This run uses the IHP SG13G2 PDK with a modified .lib file. The gates' delay, capacitance and power values were changed, so the results differ from those of the original IHP SG13G2. The other PDK files (.lef, .gds, wire RC) are unchanged.

## config.mk

```make
export PLATFORM = ihp-sg13g2
export DESIGN_NAME = dme_pulse_pair_gen
export DESIGN_NICKNAME = d
export VERILOG_FILES = /design/src/rtl/dme_pulse_pair_gen.sv
export SDC_FILE = /design/constraint.sdc
export NUM_CORES = 1
export LEC_CHECK = 0
export ABC_AREA = 1
export BUFFER_PORTS_ARGS = -buffer_cell sg13g2_buf_1
export CAP_MARGIN = 5
export CORE_UTILIZATION = 55
export CTS_BUF_LIST = sg13g2_buf_4 sg13g2_buf_8
export CTS_CLUSTER_SIZE = 6
export DETAILED_ROUTE_END_ITERATION = 16
export GPL_TIMING_DRIVEN = 0
export LIB_FILES = /design/modified/sg13g2_stdcell_typ_1p20V_25C.lib
export PLACE_DENSITY = 0.72
export SLEW_MARGIN = 20
export SYNTH_ARGS = -nofsm -noshare
export SYNTH_HDL_FRONTEND = slang
export SYNTH_SLANG_ARGS = --single-unit
```

## constraint.sdc

```tcl
create_clock -name clk -period 7.7 [get_ports clk]
set_input_delay 1.54 -clock clk [delete_from_list [all_inputs] [get_ports clk]]
set_output_delay 1.54 -clock clk [all_outputs]
set_load 0.005 [all_outputs]
```

## src/rtl/dme_pulse_pair_gen.sv

```systemverilog
// DME interrogator pulse-pair generator: timing FSM, carrier ROM gating, envelope multiply.
// Define DME_ROUND_EN to round-and-saturate the output instead of truncating.
module dme_pulse_pair_gen #(
  parameter int CNT_W     = 32,
  parameter int ENV_W     = 12,
  parameter int CARR_W    = 12,
  parameter int OUT_W     = 16,
  parameter int ROM_DEPTH = 5000,
  parameter int ADDR_W    = 13
) (
  input  logic              clk,
  input  logic              resetn,
  input  logic              start,
  input  logic              stop,
  input  logic [1:0]        mode,
  input  logic [CNT_W-1:0]  T1,
  input  logic [CNT_W-1:0]  T2,
  input  logic [CNT_W-1:0]  T3,
  input  logic [ENV_W-1:0]  env,
  output logic              rom_en,
  output logic [ADDR_W-1:0] rom_addr,
  input  logic [CARR_W-1:0] rom_data,
  output logic              ena,
  output logic              pulse_idx,
  output logic [OUT_W-1:0]  out_data,
  output logic              out_valid,
  output logic              busy,
  output logic              cfg_err
);

  localparam int PROD_W = ENV_W + CARR_W;
  localparam int SHIFT  = PROD_W - OUT_W;

  typedef enum logic [2:0] {
    S_IDLE,
    S_P1,
    S_GAP,
    S_P2,
    S_REST
  } state_t;

  state_t            state_q, state_d;
  logic [CNT_W-1:0]  cnt_q, cnt_d;
  logic [CNT_W-1:0]  t1_q, t1_d;
  logic [CNT_W-1:0]  t2_q, t2_d;
  logic [CNT_W-1:0]  t3_q, t3_d;
  logic [1:0]        mode_q, mode_d;
  logic              stop_q, stop_d;
  logic [ADDR_W-1:0] addr_q, addr_d;
  logic              ena_q, ena_d;
  logic              pidx_q, pidx_d;
  logic              ena_d1_q, ena_d1_d;
  logic              valid_q, valid_d;
  logic [OUT_W-1:0]  out_q, out_d;
  logic              err_q, err_d;

  logic [CNT_W:0]    sum_in;
  logic [CNT_W-1:0]  end2;
  logic              pair_in;
  logic              cfg_ok;
  logic              stop_now;

  logic signed [PROD_W-1:0] prod;
  logic [OUT_W-1:0]         red;

  always_comb begin
    sum_in  = {1'b0, T2} + {1'b0, T1};
    pair_in = (mode != 2'd2);
    cfg_ok  = (T1 != '0) && (T3 > T1) &&
              (!pair_in || ((T2 > T1) && ({1'b0, T3} > sum_in)));
  end

  assign end2     = t2_q + t1_q;
  assign stop_now = stop_q | stop;

  always_comb begin
    state_d = state_q;
    cnt_d   = cnt_q;
    t1_d    = t1_q;
    t2_d    = t2_q;
    t3_d    = t3_q;
    mode_d  = mode_q;
    stop_d  = stop_q;
    err_d   = 1'b0;
    if (state_q != S_IDLE) begin
      cnt_d = cnt_q + CNT_W'(1);
      if (stop) stop_d = 1'b1;
    end
    unique case (state_q)
      S_IDLE: begin
        if (start) begin
          if (cfg_ok) begin
            state_d = S_P1;
            cnt_d   = CNT_W'(1);
            t1_d    = T1;
            t2_d    = T2;
            t3_d    = T3;
            mode_d  = (mode == 2'd3) ? 2'd0 : mode;
          end else begin
            err_d = 1'b1;
          end
        end
      end
      S_P1: begin
        if (cnt_q == t1_q)
          state_d = (mode_q == 2'd2) ? S_REST : S_GAP;
      end
      S_GAP: begin
        if (cnt_q == t2_q) state_d = S_P2;
      end
      S_P2: begin
        if (cnt_q == end2)
          state_d = (mode_q == 2'd0) ? S_IDLE : S_REST;
      end
      S_REST: begin
        if (cnt_q == t3_q) begin
          if (stop_now) begin
            state_d = S_IDLE;
          end else begin
            state_d = S_P1;
            cnt_d   = CNT_W'(1);
          end
        end
      end
      default: state_d = S_IDLE;
    endcase
    if (state_d == S_IDLE) stop_d = 1'b0;
  end

  // Address restarts at every pulse-1 entry and keeps counting into pulse 2.
  always_comb begin
    ena_d  = (state_d == S_P1) || (state_d == S_P2);
    pidx_d = (state_d == S_P2);
    addr_d = addr_q;
    if ((state_d == S_P1) && (state_q != S_P1)) begin
      addr_d = '0;
    end else if (ena_q) begin
      if (addr_q == ADDR_W'(ROM_DEPTH - 1)) addr_d = '0;
      else addr_d = addr_q + ADDR_W'(1);
    end
  end

  assign prod = $signed(env) * $signed(rom_data);

`ifdef DME_ROUND_EN
  logic signed [PROD_W:0] rsum;
  logic [OUT_W:0]         rtop;
  always_comb begin
    rsum = {prod[PROD_W-1], prod} + ((PROD_W+1)'(1) << (SHIFT - 1));
    rtop = (OUT_W+1)'(rsum >>> SHIFT);
    if (rtop[OUT_W] != rtop[OUT_W-1])
      red = {1'b0, {(OUT_W-1){1'b1}}};
    else
      red = rtop[OUT_W-1:0];
  end
`else
  assign red = OUT_W'(prod >>> SHIFT);
`endif

  always_comb begin
    ena_d1_d = ena_q;
    valid_d  = ena_d1_q;
    out_d    = ena_d1_q ? red : '0;
  end

  always_ff @(posedge clk or negedge resetn) begin
    if (!resetn) begin
      state_q  <= S_IDLE;
      cnt_q    <= '0;
      t1_q     <= '0;
      t2_q     <= '0;
      t3_q     <= '0;
      mode_q   <= 2'd0;
      stop_q   <= 1'b0;
      addr_q   <= '0;
      ena_q    <= 1'b0;
      pidx_q   <= 1'b0;
      ena_d1_q <= 1'b0;
      valid_q  <= 1'b0;
      out_q    <= '0;
      err_q    <= 1'b0;
    end else begin
      state_q  <= state_d;
      cnt_q    <= cnt_d;
      t1_q     <= t1_d;
      t2_q     <= t2_d;
      t3_q     <= t3_d;
      mode_q   <= mode_d;
      stop_q   <= stop_d;
      addr_q   <= addr_d;
      ena_q    <= ena_d;
      pidx_q   <= pidx_d;
      ena_d1_q <= ena_d1_d;
      valid_q  <= valid_d;
      out_q    <= out_d;
      err_q    <= err_d;
    end
  end

  assign rom_en    = ena_q;
  assign ena       = ena_q;
  assign rom_addr  = addr_q;
  assign pulse_idx = pidx_q;
  assign out_data  = out_q;
  assign out_valid = valid_q;
  assign cfg_err   = err_q;
  assign busy      = (state_q != S_IDLE) | ena_d1_q | valid_q;

endmodule

```

## ihp-sg13g2_excerpts/config.mk

```make
# Excerpt of ihp-sg13g2/config.mk
# The design's config.mk overrides what is set with ?=.
export DONT_USE_CELLS += \
sg13g2_lgcp_1 \
sg13g2_sighold \
sg13g2_slgcp_1 \
sg13g2_dfrbp_2
export IO_PLACER_V ?= Metal2
export IO_PLACER_H ?= Metal3
export CORE_MARGIN ?= 17.5
export PLACE_DENSITY ?= 0.65
export MIN_ROUTING_LAYER    ?= Metal2
export MAX_ROUTING_LAYER    ?= Metal5
```

## ihp-sg13g2_excerpts/tech.lef

```lef
# Excerpt of ihp-sg13g2/lef/sg13g2_tech.lef
LAYER Metal1
  TYPE ROUTING ;
  DIRECTION HORIZONTAL ;
  PITCH 0.42 ;
  WIDTH 0.16 ;
END Metal1
LAYER Metal2
  TYPE ROUTING ;
  DIRECTION VERTICAL ;
  PITCH 0.48 ;
  WIDTH 0.20 ;
END Metal2
LAYER Metal3
  TYPE ROUTING ;
  DIRECTION HORIZONTAL ;
  PITCH 0.42 ;
  WIDTH 0.20 ;
END Metal3
LAYER Metal4
  TYPE ROUTING ;
  DIRECTION VERTICAL ;
  PITCH 0.48 ;
  WIDTH 0.20 ;
END Metal4
LAYER Metal5
  TYPE ROUTING ;
  DIRECTION HORIZONTAL ;
  PITCH 0.42 ;
  WIDTH 0.20 ;
END Metal5
# Excerpt of ihp-sg13g2/lef/sg13g2_stdcell.lef
SITE CoreSite
  CLASS CORE ;
  SIZE 0.48 BY 3.78 ;
END CoreSite
```

## ihp-sg13g2_excerpts/setRC.tcl

```tcl
# Excerpt of ihp-sg13g2/setRC.tcl
# kohm/um and pF/um, for estimates until the routed wires are extracted.
set_layer_rc -layer Metal2 -resistance 2.53519E-03 -capacitance 1.69121E-04
set_layer_rc -layer Metal3 -resistance 1.54329E-03 -capacitance 1.82832E-04
set_layer_rc -layer Metal4 -resistance 6.31424E-04 -capacitance 1.66454E-04
set_layer_rc -layer Metal5 -resistance 6.84051E-04 -capacitance 8.57431E-05
set_wire_rc -signal -resistance 2.07259E-03 -capacitance 1.73072E-04
set_wire_rc -clock -resistance 2.48603E-03 -capacitance 1.44812E-04
```

## ihp-sg13g2_excerpts/modified/cells.lib

```liberty
/* Modified .lib (not the original IHP SG13G2 values) */
/* An excerpt, not the whole library; the values are the modified ones that the flow read. Cells:
   for some kinds of gate, the type with the most total area after synthesis of run 1. Some cells of
   the worst setup path after layout of run 1 are included. Delay tables are given for some arcs of
   that path, cut to the rows and columns near its slews and loads. The other tables are samples,
   cut to their first index points. Other cells, attributes and tables are omitted. */
/* /design/modified/sg13g2_stdcell_typ_1p20V_25C.lib (modified) */
library (sg13g2_stdcell_typ_1p20V_25C) {
  delay_model : table_lookup;
  capacitive_load_unit (1,pf);
  leakage_power_unit : "1pW";
  time_unit : "1ns";
  voltage_unit : "1V";
  nom_voltage : 1.2;
  power_lut_template (POWER_7x7ds1) {
    variable_1 : input_transition_time;
    variable_2 : total_output_net_capacitance;
  }
  lu_table_template (TIMING_DELAY_7x7ds1) {
    variable_1 : input_net_transition;
    variable_2 : total_output_net_capacitance;
  }
  power_lut_template (passive_POWER_7x1ds1) {
    variable_1 : input_transition_time;
  }
  cell (sg13g2_a21oi_1) {
    area : 9.072;
    cell_leakage_power : 135.083;
    pin (Y) {
      direction : "output";
      function : "!((A1*A2)+B1)";
    }
    pin (A1) {
      direction : "input";
      capacitance : 0.00256183;
    }
    pin (A2) {
      direction : "input";
      capacitance : 0.00259207;
    }
    pin (B1) {
      direction : "input";
      capacitance : 0.00244655;
    }
  }
  cell (sg13g2_a21oi_2) {
    area : 14.5152;
    pin (Y) {
      direction : "output";
      function : "!((A1*A2)+B1)";
      timing () {
        related_pin : "A1";
        timing_sense : negative_unate;
        timing_type : combinational;
        cell_rise (TIMING_DELAY_7x7ds1) {
          index_1 ("0.174, 0.3294");
          index_2 ("0.001, 0.0468");
          values ( \
            "0.0914731, 0.271344", \
            "0.108515, 0.325703" \
          );
        }
      }
    }
    pin (A1) {
      direction : "input";
      capacitance : 0.00494108;
    }
    pin (A2) {
      direction : "input";
      capacitance : 0.00516824;
    }
    pin (B1) {
      direction : "input";
      capacitance : 0.00479409;
    }
  }
  cell (sg13g2_and2_1) {
    area : 9.072;
    cell_leakage_power : 104.584;
    pin (X) {
      direction : "output";
      function : "(A*B)";
      timing () {
        related_pin : "A";
        timing_sense : positive_unate;
        timing_type : combinational;
        cell_rise (TIMING_DELAY_7x7ds1) {
          index_1 ("0.0186, 0.0966, 0.174");
          index_2 ("0.001, 0.0234");
          values ( \
            "0.114695, 0.233692", \
            "0.170383, 0.291064", \
            "0.206927, 0.329037" \
          );
        }
      }
    }
    pin (A) {
      direction : "input";
      capacitance : 0.00231373;
    }
    pin (B) {
      direction : "input";
      capacitance : 0.00230787;
    }
  }
  cell (sg13g2_buf_1) {
    area : 7.2576;
    cell_leakage_power : 103.698;
    pin (X) {
      direction : "output";
      function : "A";
    }
    pin (A) {
      direction : "input";
      capacitance : 0.0014712;
    }
  }
  cell (sg13g2_buf_4) {
    area : 14.5152;
    pin (X) {
      direction : "output";
      function : "A";
      timing () {
        related_pin : "A";
        timing_sense : positive_unate;
        timing_type : combinational;
        cell_fall (TIMING_DELAY_7x7ds1) {
          index_1 ("0.0186, 0.0966, 0.174");
          index_2 ("0.001, 0.0936, 0.156");
          values ( \
            "0.116147, 0.235562, 0.30143", \
            "0.185712, 0.307002, 0.373163", \
            "0.231617, 0.356787, 0.422888" \
          );
        }
      }
    }
    pin (A) {
      direction : "input";
      capacitance : 0.0024064;
    }
  }
  cell (sg13g2_dfrbpq_1) {
    area : 48.9888;
    cell_leakage_power : 622.83;
    pin (Q) {
      direction : "output";
      function : "IQ";
      timing () {
        related_pin : "CLK";
        timing_sense : non_unate;
        timing_type : rising_edge;
        cell_rise (TIMING_DELAY_7x7ds1) {
          index_1 ("0.0186, 0.0966");
          index_2 ("0.001, 0.0234, 0.039");
          values ( \
            "0.184448, 0.261436, 0.312549", \
            "0.228782, 0.306448, 0.357698" \
          );
        }
      }
    }
    pin (CLK) {
      direction : "input";
      capacitance : 0.0026035;
      internal_power () {
        rise_power (passive_POWER_7x1ds1) {
          index_1 ("0.0186, 0.0966");
          values ( \
            "0.00961072, 0.00927463" \
          );
        }
      }
    }
    pin (D) {
      direction : "input";
      capacitance : 0.00133444;
    }
    pin (RESET_B) {
      direction : "input";
      capacitance : 0.00478146;
    }
    ff (IQ,IQN) {
      clear : "RESET_B'";
      clocked_on : "CLK";
      next_state : "D";
    }
  }
  cell (sg13g2_inv_1) {
    area : 5.4432;
    cell_leakage_power : 42.8422;
    pin (Y) {
      direction : "output";
      function : "!(A)";
      timing () {
        related_pin : "A";
        timing_sense : negative_unate;
        timing_type : combinational;
        cell_rise (TIMING_DELAY_7x7ds1) {
          index_1 ("0.0186, 0.0966, 0.174");
          index_2 ("0.001, 0.0234");
          values ( \
            "0.027968, 0.11546", \
            "0.0541734, 0.173235", \
            "0.0672646, 0.219001" \
          );
        }
      }
    }
    pin (A) {
      direction : "input";
      capacitance : 0.00215059;
    }
  }
  cell (sg13g2_mux2_1) {
    area : 18.144;
    cell_leakage_power : 201.998;
    pin (X) {
      direction : "output";
      function : "(!S*A0)+(S*A1)";
      timing () {
        related_pin : "A0";
        timing_sense : positive_unate;
        timing_type : combinational;
        cell_rise (TIMING_DELAY_7x7ds1) {
          index_1 ("0.0186, 0.0966, 0.174");
          index_2 ("0.001, 0.0234, 0.039");
          values ( \
            "0.0917597, 0.173782, 0.225339", \
            "0.133007, 0.215416, 0.267085", \
            "0.161076, 0.244522, 0.296357" \
          );
        }
      }
    }
    pin (A0) {
      direction : "input";
      capacitance : 0.00186297;
    }
    pin (A1) {
      direction : "input";
      capacitance : 0.00193269;
    }
    pin (S) {
      direction : "input";
      capacitance : 0.00338371;
    }
  }
  cell (sg13g2_nand2_1) {
    area : 7.2576;
    cell_leakage_power : 93.4324;
    pin (Y) {
      direction : "output";
      function : "!(A*B)";
      internal_power () {
        related_pin : "B";
        rise_power (POWER_7x7ds1) {
          index_1 ("0.0186, 0.0966, 0.174");
          index_2 ("0.001, 0.0234, 0.039");
          values ( \
            "0.00224424, 0.00241398, 0.00238558", \
            "0.00206872, 0.00225736, 0.00226334", \
            "0.00220257, 0.00218641, 0.00222911" \
          );
        }
      }
    }
    pin (A) {
      direction : "input";
      capacitance : 0.00268391;
    }
    pin (B) {
      direction : "input";
      capacitance : 0.00276965;
    }
  }
  cell (sg13g2_nand2_2) {
    area : 10.8864;
    pin (Y) {
      direction : "output";
      function : "!(A*B)";
      timing () {
        related_pin : "A";
        timing_sense : negative_unate;
        timing_type : combinational;
        cell_rise (TIMING_DELAY_7x7ds1) {
          index_1 ("0.0186, 0.0966, 0.174");
          index_2 ("0.001, 0.0468, 0.078");
          values ( \
            "0.0278049, 0.117903, 0.17689", \
            "0.0530018, 0.175919, 0.236953", \
            "0.0651764, 0.22163, 0.289888" \
          );
        }
      }
    }
    pin (A) {
      direction : "input";
      capacitance : 0.00520021;
    }
    pin (B) {
      direction : "input";
      capacitance : 0.00531321;
    }
  }
  cell (sg13g2_nor2_1) {
    area : 7.2576;
    cell_leakage_power : 88.7281;
    pin (Y) {
      direction : "output";
      function : "!(A+B)";
      timing () {
        related_pin : "A";
        timing_sense : negative_unate;
        timing_type : combinational;
        cell_rise (TIMING_DELAY_7x7ds1) {
          index_1 ("0.0186, 0.0966");
          index_2 ("0.001, 0.0234, 0.039");
          values ( \
            "0.0759257, 0.31298, 0.47548", \
            "0.118755, 0.369312, 0.532359" \
          );
        }
      }
    }
    pin (A) {
      direction : "input";
      capacitance : 0.00261498;
    }
    pin (B) {
      direction : "input";
      capacitance : 0.00251039;
    }
  }
  cell (sg13g2_o21ai_1) {
    area : 9.072;
    cell_leakage_power : 108.91;
    pin (Y) {
      direction : "output";
      function : "!((A1+A2)*B1)";
      timing () {
        related_pin : "A2";
        timing_sense : negative_unate;
        timing_type : combinational;
        cell_rise (TIMING_DELAY_7x7ds1) {
          index_1 ("0.3294, 0.6408");
          index_2 ("0.001, 0.0234, 0.039");
          values ( \
            "0.181207, 0.460455, 0.610497", \
            "0.238792, 0.595771, 0.773428" \
          );
        }
      }
    }
    pin (A1) {
      direction : "input";
      capacitance : 0.00330412;
    }
    pin (A2) {
      direction : "input";
      capacitance : 0.00327379;
    }
    pin (B1) {
      direction : "input";
      capacitance : 0.00314544;
    }
  }
  cell (sg13g2_or2_1) {
    area : 9.072;
    cell_leakage_power : 67.788;
    pin (X) {
      direction : "output";
      function : "(A+B)";
      timing () {
        related_pin : "A";
        timing_sense : positive_unate;
        timing_type : combinational;
        cell_rise (TIMING_DELAY_7x7ds1) {
          index_1 ("0.0186, 0.0966");
          index_2 ("0.001, 0.0234");
          values ( \
            "0.0631307, 0.137022", \
            "0.104754, 0.179231" \
          );
        }
      }
    }
    pin (A) {
      direction : "input";
      capacitance : 0.00170344;
    }
    pin (B) {
      direction : "input";
      capacitance : 0.00158501;
    }
  }
  cell (sg13g2_xnor2_1) {
    area : 14.5152;
    cell_leakage_power : 120.756;
    pin (Y) {
      direction : "output";
      function : "!(A^B)";
      timing () {
        related_pin : "A";
        timing_sense : non_unate;
        timing_type : combinational;
        cell_rise (TIMING_DELAY_7x7ds1) {
          index_1 ("0.0186, 0.0966");
          index_2 ("0.001, 0.0234");
          values ( \
            "0.104984, 0.359781", \
            "0.15814, 0.421865" \
          );
        }
      }
      internal_power () {
        related_pin : "B";
        rise_power (POWER_7x7ds1) {
          index_1 ("0.0186, 0.0966");
          index_2 ("0.001, 0.0234");
          values ( \
            "0.00532962, 0.00530747", \
            "0.0051037, 0.00520933" \
          );
        }
      }
    }
    pin (A) {
      direction : "input";
      capacitance : 0.00393525;
    }
    pin (B) {
      direction : "input";
      capacitance : 0.00356182;
    }
  }
}
```

Results with the modified .lib:
* Use of the excerpt's cells after synthesis of run 1
** Instances and area
- dfrbpq_1 :: count 167, total area 8181.1 um2
- nand2_1 :: count 807, total area 5856.9 um2
- xnor2_1 :: count 248, total area 3599.8 um2
- inv_1 :: count 549, total area 2988.3 um2
- a21oi_1 :: count 246, total area 2231.7 um2
- o21ai_1 :: count 176, total area 1596.7 um2
- buf_1 :: count 185, total area 1342.7 um2
- nor2_1 :: count 185, total area 1342.7 um2
- buf_4 :: count 55, total area 798.3 um2
- or2_1 :: count 37, total area 335.7 um2
- and2_1 :: count 29, total area 263.1 um2
- nand2_2 :: count 23, total area 250.4 um2
- mux2_1 :: count 10, total area 181.4 um2
- a21oi_2 :: count 6, total area 87.1 um2
- other types (22) :: count 728, total area 8093.3 um2
- total :: count 3451, total area 37149.1 um2

* Slew, load and delay along the final worst setup path of run 1
With extracted wires. A load is pins plus wire; the timer also models wire resistance, so a delay can differ from the table's value at that load.
** Launch
- Path type :: in2reg
- Input arrival :: 1.5400 ns
** Arcs
- buf_1 :: pins A to X, transitions rise to rise, input wire delay 0.0000 ns, input transition 0.0000 ns, load capacitance 0.0073 pF, arc delay 0.1122 ns, arrival at the output 1.6522 ns
- inv_1 :: pins A to Y, transitions rise to fall, input wire delay 0.0000 ns, input transition 0.0707 ns, load capacitance 0.0162 pF, arc delay 0.1090 ns, arrival at the output 1.7612 ns
- nand2_1 :: pins B to Y, transitions fall to rise, input wire delay 0.0001 ns, input transition 0.0892 ns, load capacitance 0.0080 pF, arc delay 0.1014 ns, arrival at the output 1.8628 ns
- nand2_1 :: pins A to Y, transitions rise to fall, input wire delay 0.0001 ns, input transition 0.0764 ns, load capacitance 0.0138 pF, arc delay 0.1480 ns, arrival at the output 2.0108 ns
- inv_1 :: pins A to Y, transitions fall to rise, input wire delay 0.0001 ns, input transition 0.1299 ns, load capacitance 0.0074 pF, arc delay 0.0975 ns, arrival at the output 2.1084 ns
- nand3_1 :: pins C to Y, transitions rise to fall, input wire delay 0.0001 ns, input transition 0.0762 ns, load capacitance 0.0112 pF, arc delay 0.1898 ns, arrival at the output 2.2983 ns
- nand2_2 :: pins A to Y, transitions fall to rise, input wire delay 0.0002 ns, input transition 0.1633 ns, load capacitance 0.0084 pF, arc delay 0.0880 ns, arrival at the output 2.3864 ns
- nand3_1 :: pins A to Y, transitions rise to fall, input wire delay 0.0001 ns, input transition 0.0701 ns, load capacitance 0.0148 pF, arc delay 0.2030 ns, arrival at the output 2.5895 ns
- a21oi_2 :: pins A1 to Y, transitions fall to rise, input wire delay 0.0001 ns, input transition 0.1970 ns, load capacitance 0.0187 pF, arc delay 0.1653 ns, arrival at the output 2.7548 ns
- nand3_1 :: pins A to Y, transitions rise to fall, input wire delay 0.0006 ns, input transition 0.1355 ns, load capacitance 0.0038 pF, arc delay 0.1324 ns, arrival at the output 2.8878 ns
- nand2_1 :: pins A to Y, transitions fall to rise, input wire delay 0.0000 ns, input transition 0.1008 ns, load capacitance 0.0120 pF, arc delay 0.1180 ns, arrival at the output 3.0059 ns
- nand2_1 :: pins A to Y, transitions rise to fall, input wire delay 0.0002 ns, input transition 0.0959 ns, load capacitance 0.0042 pF, arc delay 0.0932 ns, arrival at the output 3.0992 ns
- [... 17 more ...]
- nand2_1 :: pins B to Y, transitions rise to fall, input wire delay 0.0000 ns, input transition 0.0663 ns, load capacitance 0.0065 pF, arc delay 0.1019 ns, arrival at the output 5.4409 ns
- nand2_1 :: pins A to Y, transitions fall to rise, input wire delay 0.0001 ns, input transition 0.0746 ns, load capacitance 0.0047 pF, arc delay 0.0693 ns, arrival at the output 5.5102 ns
- nand2_1 :: pins A to Y, transitions rise to fall, input wire delay 0.0000 ns, input transition 0.0643 ns, load capacitance 0.0035 pF, arc delay 0.0752 ns, arrival at the output 5.5855 ns
- nand2_1 :: pins A to Y, transitions fall to rise, input wire delay 0.0000 ns, input transition 0.0543 ns, load capacitance 0.0033 pF, arc delay 0.0542 ns, arrival at the output 5.6397 ns
- nand2_1 :: pins A to Y, transitions rise to fall, input wire delay 0.0000 ns, input transition 0.0494 ns, load capacitance 0.0375 pF, arc delay 0.2691 ns, arrival at the output 5.9088 ns
- a21oi_2 :: pins A1 to Y, transitions fall to rise, input wire delay 0.0018 ns, input transition 0.3075 ns, load capacitance 0.0222 pF, arc delay 0.2038 ns, arrival at the output 6.1144 ns
- nand2_1 :: pins A to Y, transitions rise to fall, input wire delay 0.0007 ns, input transition 0.1610 ns, load capacitance 0.0071 pF, arc delay 0.1352 ns, arrival at the output 6.2502 ns
- buf_4 :: pins A to X, transitions fall to fall, input wire delay 0.0001 ns, input transition 0.1000 ns, load capacitance 0.0212 pF, arc delay 0.2141 ns, arrival at the output 6.4645 ns
- buf_8 :: pins A to X, transitions fall to fall, input wire delay 0.0003 ns, input transition 0.0605 ns, load capacitance 0.0438 pF, arc delay 0.1823 ns, arrival at the output 6.6471 ns
- buf_4 :: pins A to X, transitions fall to fall, input wire delay 0.0003 ns, input transition 0.0594 ns, load capacitance 0.0315 pF, arc delay 0.1919 ns, arrival at the output 6.8393 ns
- buf_1 :: pins A to X, transitions fall to fall, input wire delay 0.0000 ns, input transition 0.0715 ns, load capacitance 0.0798 pF, arc delay 0.4757 ns, arrival at the output 7.3150 ns
- o21ai_1 :: pins A2 to Y, transitions fall to rise, input wire delay 0.0027 ns, input transition 0.4642 ns, load capacitance 0.0044 pF, arc delay 0.2530 ns, arrival at the output 7.5708 ns
** At the end point
- Arrival time :: 7.5708 ns
- Data required time :: 8.1016 ns
- Setup slack :: 0.5308 ns

Results with the modified .lib:
==> metrics.txt, run 1 <==
# TYPE chip_impl_metric gauge
chip_impl_info{name="yosysTopAreaCell",value="dfrbpq_1"} 1
chip_impl_info{name="timing.critical_path.max_delay_family",value="simple AND/OR/NAND/NOR gates"} 1
chip_impl_metric{name="register_to_register_setup_slack",unit="ns"} 2.23
chip_impl_metric{name="worst-endpoint-required",unit="ns"} 8.10
chip_impl_metric{name="cts.reportedPaths.clkPinSlew",unit="ns"} 0.05
chip_impl_metric{name="cp.buffers_inverters",unit=""} 8
chip_impl_metric{name="total_power",unit="mW"} 4.46
chip_impl_metric{name="final_cells",unit=""} 3647
chip_impl_info{name="worstSetupEndpointType",value="flip-flop"} 1
chip_impl_metric{name="antenna_cells",unit=""} 0
chip_impl_metric{name="multiInputGateArea",unit="mm^2"} 0.0223
chip_impl_metric{name="grt.total_usage",unit="%"} 13.0
chip_impl_info{name="min_path_type",value="reg -> reg"} 1
chip_impl_metric{name="mappedNetlistArea",unit="mm^2"} 0.0372
chip_impl_metric{name="static-leakage-power",unit="nW"} 1450
chip_impl_metric{name="wl_metal3",unit="um"} 32600
chip_impl_metric{name="final_period_minus_worst_setup_slack",unit="ns"} 7.17
chip_impl_info{name="netlist_top_cells_area",value="dfrbpq_1 22%, nand2_1 16%, xnor2_1 9.7%"} 1
chip_impl_metric{name="initial_util",unit="%"} 55.8
chip_impl_info{name="critPathSlowestCell",value="buf_1"} 1
chip_impl_metric{name="irDropWorstVdd",unit="mV"} 6.26
chip_impl_metric{name="whs_path_depth",unit=""} 0
chip_impl_metric{name="placement.setup.worst_slack",unit="ns"} -0.543
chip_impl_metric{name="worst-r2r-cell-count",unit=""} 41
chip_impl_metric{name="seq_area",unit="mm^2"} 0.00818
chip_impl_metric{name="synth_warnings",unit=""} 1
chip_impl_metric{name="total_vias_in_the_final_route",unit=""} 21800
chip_impl_metric{name="floorplan.die_area",unit="mm^2"} 0.0870
chip_impl_info{name="crit_top_cell",value="nand2_1"} 1
chip_impl_metric{name="maximum_number_of_pins_on_one_net_before_global_route_repair",unit=""} 17
chip_impl_metric{name="max_freq",unit="MHz"} 139
chip_impl_metric{name="final_min_period_over_clock_period",unit="%"} 93.1
chip_impl_metric{name="worstSkewPairLatency",unit="ns"} 0.60
chip_impl_metric{name="boundaryPins",unit=""} 161
chip_impl_metric{name="iteration_count_of_the_initial_detailed_routing_pass",unit=""} 7
chip_impl_metric{name="critical_path_peak_fanout",unit=""} 8
chip_impl_info{name="min_from",value="ena_d1_q$_DFF_PN0_"} 1
chip_impl_info{name="synth_ff_type",value="dfrbpq_1"} 1
chip_impl_metric{name="first_pass_grt_wire_length",unit="um"} 133000
chip_impl_metric{name="detailroute.wirelength.metal4",unit="um"} 8670
chip_impl_info{name="holdPathEnd",value="out_valid$_DFF_PN0_"} 1
chip_impl_info{name="route.top_layer_used",value="Metal5"} 1
chip_impl_metric{name="antenna_found_initial",unit=""} 0
chip_impl_metric{name="hold_ws",unit="ns"} 0.333
chip_impl_metric{name="htree_levels",unit=""} 5
chip_impl_metric{name="finalSetupViolations",unit=""} 0
chip_impl_metric{name="route.final.wire_length",unit="um"} 86800
chip_impl_metric{name="area_growth_syn_to_layout",unit="%"} 6.19
chip_impl_metric{name="rows",unit=""} 68
chip_impl_metric{name="proportion_of_layout_cells_with_a_drive_suffix_above_1",unit="%"} 7.21
chip_impl_info{name="critPathKind",value="in -> reg"} 1
chip_impl_metric{name="cts_buffer_depth",unit=""} 3
chip_impl_metric{name="hold_buffers",unit=""} 0
chip_impl_metric{name="gpl.final_weighted_congestion",unit=""} 0.526
chip_impl_metric{name="final_critical_path_setup_slack",unit="ns"} 0.531
chip_impl_metric{name="max-slew-margin-rel",unit="%"} 69.8
chip_impl_metric{name="port_buffers",unit=""} 57
chip_impl_info{name="tritoncts",value="done"} 1
chip_impl_metric{name="clock_sinks",unit=""} 167
chip_impl_metric{name="die_x",unit="um"} 295
chip_impl_info{name="r2r-end",value="cnt_q[31]$_DFF_PN0_"} 1
chip_impl_metric{name="worstMarginPinSlew",unit="ns"} 0.756
chip_impl_metric{name="ant_nets",unit=""} 0
chip_impl_metric{name="chipHeight",unit="um"} 295
chip_impl_info{name="crit-reg2reg-launch",value="state_q[0]$_DFF_PN0_"} 1
chip_impl_metric{name="synth_cell_types",unit=""} 36
chip_impl_metric{name="synthCells",unit=""} 3451
chip_impl_metric{name="postSynthNetCount",unit=""} 3577
chip_impl_metric{name="detail_route.drc_violations",unit=""} 0
chip_impl_metric{name="first_global_vias",unit=""} 20300
chip_impl_metric{name="ys_seq_area_share",unit="%"} 22.0
chip_impl_metric{name="cts-buffers-inserted",unit=""} 49
chip_impl_metric{name="globalRoute.totalOverflow",unit=""} 0
chip_impl_metric{name="drv_cap",unit=""} 0
chip_impl_info{name="synth_most_common_cell",value="nand2_1"} 1
chip_impl_info{name="failed_checks",value="fanout limit"} 1
chip_impl_info{name="outcome",value="finished, violations left"} 1
chip_impl_metric{name="wl_metal2",unit="um"} 45400
chip_impl_metric{name="cpPeakStageDelay",unit="ns"} 0.48
chip_impl_metric{name="core-area",unit="mm^2"} 0.0666
chip_impl_metric{name="dp.final_hpwl",unit="um"} 75600
chip_impl_metric{name="final-max-slew-violation-count",unit=""} 0
chip_impl_metric{name="postSynthAreaPerCell",unit="um^2"} 10.8
chip_impl_metric{name="route.detailed.vias_per_inst",unit=""} 5.97
chip_impl_info{name="worstSetupStartpointType",value="input port"} 1
chip_impl_metric{name="yosysTopAreaCellShare",unit="%"} 22.0
chip_impl_metric{name="ys_seq_elements",unit=""} 167
chip_impl_info{name="synth.cells.most_frequent",value="807 x nand2_1, 549 x inv_1, 248 x xnor2_1"} 1
chip_impl_metric{name="power_density",unit="mW/mm^2"} 113
chip_impl_metric{name="setup-tns-final",unit="ns"} 0
chip_impl_metric{name="timing.final.hold_violations",unit=""} 0
chip_impl_metric{name="route.detailed.wl_per_inst",unit="um"} 23.8
chip_impl_metric{name="timing.critical_path.arrival",unit="ns"} 7.57
chip_impl_metric{name="finalClockSkew",unit="ns"} 0.0164
chip_impl_metric{name="fanout_violations",unit=""} 1
chip_impl_metric{name="fillCellCount",unit=""} 3979
chip_impl_info{name="clk_root_buffer_cell",value="buf_8"} 1
chip_impl_info{name="rsz0062_at_grt",value="no"} 1
chip_impl_metric{name="first_iter_violations",unit=""} 1651
chip_impl_metric{name="finish.net_count",unit=""} 3768
chip_impl_metric{name="placedCellCount",unit=""} 3590
chip_impl_metric{name="tap_cells",unit=""} 0
-- worst register-to-register path, delay by kind of cell (launching register included) --
kind	cells	stage delay (ns)
and+or+nand+nor	33	4.32
DFF	1	0.28
buffers and inverters	7	0.53
xor gates and xnor gates	1	0.19
-- report_power, final --
group,internal (mW),switching (mW)
logic,0.944,1.47
clock network,0.337,0.236
registers,1.41,0.0646
total,2.70,1.77
-- timing repair --
action / 4_1_cts / 5_1_grt
gates resized for setup: 0 / 9
setup buffers: 0 / 1
setup endpoints to repair: 0 / 49
-- worst max path at each step --
stage,startpoint,endpoint,slack [ns],cells past startpoint
6_report,T2[3],t1_q[2]$_DFFE_PN0P_,0.53,41
5_1_grt,T2[3],t2_q[14]$_DFFE_PN0P_,0.01,42
4_1_cts,T2[3],t2_q[1]$_DFFE_PN0P_,0.08,42
3_5_place_dp,T2[3],t2_q[1]$_DFFE_PN0P_,-0.54,42
3_3_place_gp,resetn,out_data[0]$_DFF_PN0_,-1.46,1
2_1_floorplan,env[4],out_data[14]$_DFF_PN0_,1.81,28
-- area by class of cell --
cell class,instances,share of cell area [%]
Sequential cell,167,20.7
Timing Repair Buffer,140,2.62
Clock buffer,56,3.19
Multi-Input combinational cell,2401,56.5
Buffer,318,8.97
Inverter,565,7.94
-- sequential cells by signal, summed over array words and instances (netlist names) --
signal,cells
cfg_err,1
out_data,16
cnt_q,32
t1_q,32
out_valid,1
t2_q,32
ena_d1_q,1
rom_addr,13
mode_q,2
state_q,3
t3_q,32
stop_q,1
pulse_idx,1
-- cells by family (layout without fill, tap and decap cells) --
logic type	Yosys count	after routing	synth area share, %
mux	10	10	0.488
simple gates	1558	1558	34.0
buf+inv	883	1079	18.0
compound gates	527	527	13.6
flops	167	167	22.0
xor+xnor	306	306	12.0
-- placed cells by master, fill, tap and decap left out, types with 110 or more instances in the layout --
| master | instances |
|---|---|
| nand2_1 | 807 |
| inv_1 | 549 |
| buf_1 | 319 |
| xnor2_1 | 248 |
| a21oi_1 | 245 |
| nand3_1 | 193 |
| nor2_1 | 185 |
| o21ai_1 | 176 |
| dfrbpq_1 | 167 |
| nand2b_1 | 110 |
-- routing by layer --
metal   track usage, %  vias to the layer above
Metal4            1.13                       16
Metal3            18.0                     1063
Metal1               -                    11100
Metal2            34.8                     9594
Metal5               0                        -
-- per-stage QoR --
| step | util (%) | area [um^2] |
|---|---|---|
| global placement | 56.4 | 37600 |
| detailed placement | 57.3 | 38200 |
| finish | 59.2 | 39500 |
| floorplan | - | 37200 |
| global route | 59.2 | 39500 |
| CTS | 59.2 | 39400 |
No activity file was read; power rests on OpenSTA's default activity.
==> run 2: changes to the inputs <==
--- a/config.mk
+++ b/config.mk
@@ -5,7 +5,6 @@
 export SDC_FILE = /design/constraint.sdc
 export NUM_CORES = 1
 export LEC_CHECK = 0
-export ABC_AREA = 1
 export BUFFER_PORTS_ARGS = -buffer_cell sg13g2_buf_1
 export CAP_MARGIN = 5
 export CORE_UTILIZATION = 55
@@ -14,7 +13,7 @@
 export DETAILED_ROUTE_END_ITERATION = 16
 export GPL_TIMING_DRIVEN = 0
 export LIB_FILES = /design/modified/sg13g2_stdcell_typ_1p20V_25C.lib
-export PLACE_DENSITY = 0.72
+export PLACE_DENSITY = 0.71
 export SLEW_MARGIN = 20
 export SYNTH_ARGS = -nofsm -noshare
 export SYNTH_HDL_FRONTEND = slang
Results with the modified .lib:
==> run 2 against run 1 <==
The flow still finishes with violations (fanout limit). Register-to-register slack worse by 0.58 ns. Critical path depth is 14 lower. Via count up 3.5%. Global-route usage rose by 0.34 points. Fmax shrank 4.4%. Setup slack worse by 0.33 ns. Clock skew grew 0.0032 ns. Total power shrank 23%. Synthesized area grew 5.3%. Critical endpoint is now t2_q[11]$_DFFE_PN0P_.
==> metrics.txt, run 2 <==
# TYPE chip_impl_metric gauge
chip_impl_info{name="rsz0062_at_grt",value="yes"} 1
chip_impl_metric{name="synth_cell_types",unit=""} 35
chip_impl_metric{name="route.final.wire_length",unit="um"} 95700
chip_impl_metric{name="hold_ws",unit="ns"} 0.240
chip_impl_metric{name="maximum_number_of_pins_on_one_net_before_global_route_repair",unit=""} 17
chip_impl_info{name="min_path_type",value="reg -> reg"} 1
chip_impl_metric{name="port_buffers",unit=""} 39
chip_impl_metric{name="power_density",unit="mW/mm^2"} 80.8
chip_impl_metric{name="chipHeight",unit="um"} 302
chip_impl_metric{name="timing.critical_path.arrival",unit="ns"} 7.93
chip_impl_metric{name="worst-endpoint-required",unit="ns"} 8.13
chip_impl_metric{name="register_to_register_setup_slack",unit="ns"} 1.65
chip_impl_metric{name="synth_warnings",unit=""} 1
chip_impl_metric{name="final_cells",unit=""} 3453
chip_impl_info{name="synth.cells.most_frequent",value="393 x xnor2_1, 330 x nand2_1, 298 x buf_1"} 1
chip_impl_metric{name="ys_seq_area_share",unit="%"} 20.9
chip_impl_metric{name="route.detailed.vias_per_inst",unit=""} 6.53
chip_impl_metric{name="max_freq",unit="MHz"} 133
chip_impl_metric{name="cts_buffer_depth",unit=""} 3
chip_impl_metric{name="final-max-slew-violation-count",unit=""} 0
chip_impl_metric{name="irDropWorstVdd",unit="mV"} 3.11
chip_impl_info{name="clk_root_buffer_cell",value="buf_8"} 1
chip_impl_metric{name="antenna_cells",unit=""} 0
chip_impl_info{name="yosysTopAreaCell",value="dfrbpq_1"} 1
chip_impl_metric{name="synthCells",unit=""} 3174
chip_impl_metric{name="core-area",unit="mm^2"} 0.0704
chip_impl_metric{name="tap_cells",unit=""} 0
chip_impl_metric{name="final_period_minus_worst_setup_slack",unit="ns"} 7.50
chip_impl_metric{name="finish.net_count",unit=""} 3574
chip_impl_metric{name="timing.final.hold_violations",unit=""} 0
chip_impl_metric{name="finalSetupViolations",unit=""} 0
chip_impl_metric{name="boundaryPins",unit=""} 161
chip_impl_metric{name="gpl.final_weighted_congestion",unit=""} 0.546
chip_impl_metric{name="total_vias_in_the_final_route",unit=""} 22500
chip_impl_metric{name="proportion_of_layout_cells_with_a_drive_suffix_above_1",unit="%"} 7.88
chip_impl_info{name="worstSetupEndpointType",value="flip-flop"} 1
chip_impl_metric{name="static-leakage-power",unit="nW"} 1500
chip_impl_info{name="worstSetupStartpointType",value="input port"} 1
chip_impl_metric{name="clock_sinks",unit=""} 167
chip_impl_metric{name="cts-buffers-inserted",unit=""} 49
chip_impl_metric{name="die_x",unit="um"} 302
chip_impl_metric{name="drv_cap",unit=""} 0
chip_impl_metric{name="antenna_found_initial",unit=""} 0
chip_impl_metric{name="dp.final_hpwl",unit="um"} 79400
chip_impl_metric{name="htree_levels",unit=""} 5
chip_impl_info{name="outcome",value="finished, violations left"} 1
chip_impl_metric{name="ant_nets",unit=""} 0
chip_impl_metric{name="cpPeakStageDelay",unit="ns"} 0.46
chip_impl_metric{name="mappedNetlistArea",unit="mm^2"} 0.0391
chip_impl_info{name="failed_checks",value="fanout limit"} 1
chip_impl_info{name="tritoncts",value="done"} 1
chip_impl_metric{name="fanout_violations",unit=""} 1
chip_impl_metric{name="placedInstanceArea",unit="mm^2"} 0.0403
chip_impl_metric{name="route.detailed.wl_per_inst",unit="um"} 27.7
chip_impl_metric{name="first_global_vias",unit=""} 20600
chip_impl_info{name="netlist_top_cells_area",value="dfrbpq_1 21%, xnor2_1 15%, nand2_1 6.1%"} 1
chip_impl_metric{name="placedCellCount",unit=""} 3344
chip_impl_metric{name="detail_route.drc_violations",unit=""} 0
chip_impl_metric{name="critical_path_peak_fanout",unit=""} 8
chip_impl_metric{name="grt.total_usage",unit="%"} 13.4
chip_impl_metric{name="hold_buffers",unit=""} 0
chip_impl_metric{name="yosysTopAreaCellShare",unit="%"} 20.9
chip_impl_info{name="synth_ff_type",value="dfrbpq_1"} 1
chip_impl_metric{name="area_growth_syn_to_layout",unit="%"} 8.48
chip_impl_metric{name="worstSkewPairLatency",unit="ns"} 0.59
chip_impl_metric{name="globalRoute.totalOverflow",unit=""} 0
chip_impl_metric{name="fin_area",unit="mm^2"} 0.0424
chip_impl_metric{name="cts.reportedPaths.clkPinSlew",unit="ns"} 0.05
chip_impl_metric{name="finalClockSkew",unit="ns"} 0.0196
chip_impl_metric{name="max-slew-margin-rel",unit="%"} 55.8
chip_impl_metric{name="first_iter_violations",unit=""} 1987
chip_impl_metric{name="iteration_count_of_the_initial_detailed_routing_pass",unit=""} 5
chip_impl_metric{name="worstMarginPinSlew",unit="ns"} 1.11
chip_impl_metric{name="final_min_period_over_clock_period",unit="%"} 97.4
chip_impl_metric{name="ys_seq_elements",unit=""} 167
chip_impl_metric{name="initial_util",unit="%"} 55.6
chip_impl_info{name="synth_most_common_cell",value="xnor2_1"} 1
chip_impl_metric{name="rows",unit=""} 70
chip_impl_info{name="critPathSlowestCell",value="a221oi_1"} 1
chip_impl_metric{name="postSynthNetCount",unit=""} 3300
chip_impl_info{name="layout.cells.most_common",value="buf_1"} 1
chip_impl_metric{name="total_power",unit="mW"} 3.43
chip_impl_info{name="critPathKind",value="in -> reg"} 1
chip_impl_metric{name="postSynthAreaPerCell",unit="um^2"} 12.3
chip_impl_info{name="commonest_non_fill_non_tap_cells_in_the_layout",value="472 x buf_1, 393 x xnor2_1, 328 x nand2_1, 264 x o21ai_1, 252 x nor2_1"} 1
chip_impl_metric{name="first_pass_grt_wire_length",unit="um"} 143000
chip_impl_metric{name="floorplan.die_area",unit="mm^2"} 0.0910
## run 2: cell count changes after synthesis, moves of 80 or more
cell and delta:
a21oi_1 -80, o21ai_1 +88, xnor2_1 +145, mux2_1 +97, inv_1 -429, nand3_1 -123, buf_1 +113, nand2_1 -477
xor2_1 +94
## run 2: where the power goes
group          internal [mW]  switching (mW)
sequential              1.13         0.00780
combinational          0.686            1.02
clock                  0.337           0.247
## run 2: final timing paths
kind | start | endpoint | depth (start not counted)
max in group asynchronous | resetn | t1_q[27]$_DFFE_PN0P_ | 6
setup / recovery | T1[10] | t2_q[11]$_DFFE_PN0P_ | 27
setup reg to reg | state_q[0]$_DFF_PN0_ | cnt_q[31]$_DFF_PN0_ | 27
hold / removal | ena_d1_q$_DFF_PN0_ | out_valid$_DFF_PN0_ | 0
hold reg to reg | ena_d1_q$_DFF_PN0_ | out_valid$_DFF_PN0_ | 0
min in group asynchronous | resetn | out_data[15]$_DFF_PN0_ | 2
## run 2: cell type report
class | count | area (um^2)
Clock buffer | 56 | 1260
Buffer | 431 | 4100
Sequential cell | 167 | 8180
Multi-Input combinational cell | 2455 | 26400
Timing Repair Buffer | 224 | 1850
Inverter | 120 | 653
Fill cell | 3903 | 27900
## run 2: worst max-delay path, delay by kind of cell
kind / cells / cell delay [ns]
buf+inv: 10 / 2.56
compound gates: 8 / 1.83
simple gates: 7 / 1.49
xor+xnor: 1 / 0.30
mux: 1 / 0.22
## run 2: cell families after synthesis
kind of cell | share of synthesized area (%)
simple gates | 26.3
compound gates | 15.7
buf+inv | 11.9
xor+xnor | 20.2
flops | 20.9
mux | 4.96
## run 2: per-stage QoR
| stage | TNS [ns] | worst slack (ns) | util, % |
|---|---|---|---|
| floorplan | 0 | 1.19 | - |
| global placement | -253.66 | -1.36 | 56.0 |
| finish | 0 | 0.200 | 60.3 |
| CTS | 0 | 0.0257 | 59.5 |
| global route | -6.31 | -0.215 | 60.3 |
| detailed placement | -133.58 | -1.70 | 57.3 |
## run 2: metal layers
metal	wire length, um	share of wire (%)	track usage [%]
Metal2	48600	51	34.5
Metal3	37000	39	18.4
Metal4	10100	11	2.48
Metal5	55	0.057	0
## run 2: timing repair
item,in CTS,in global routing
resized for setup,34,65
pin swaps,15,51
setup buffers,21,33
setup endpoints to repair,102,124
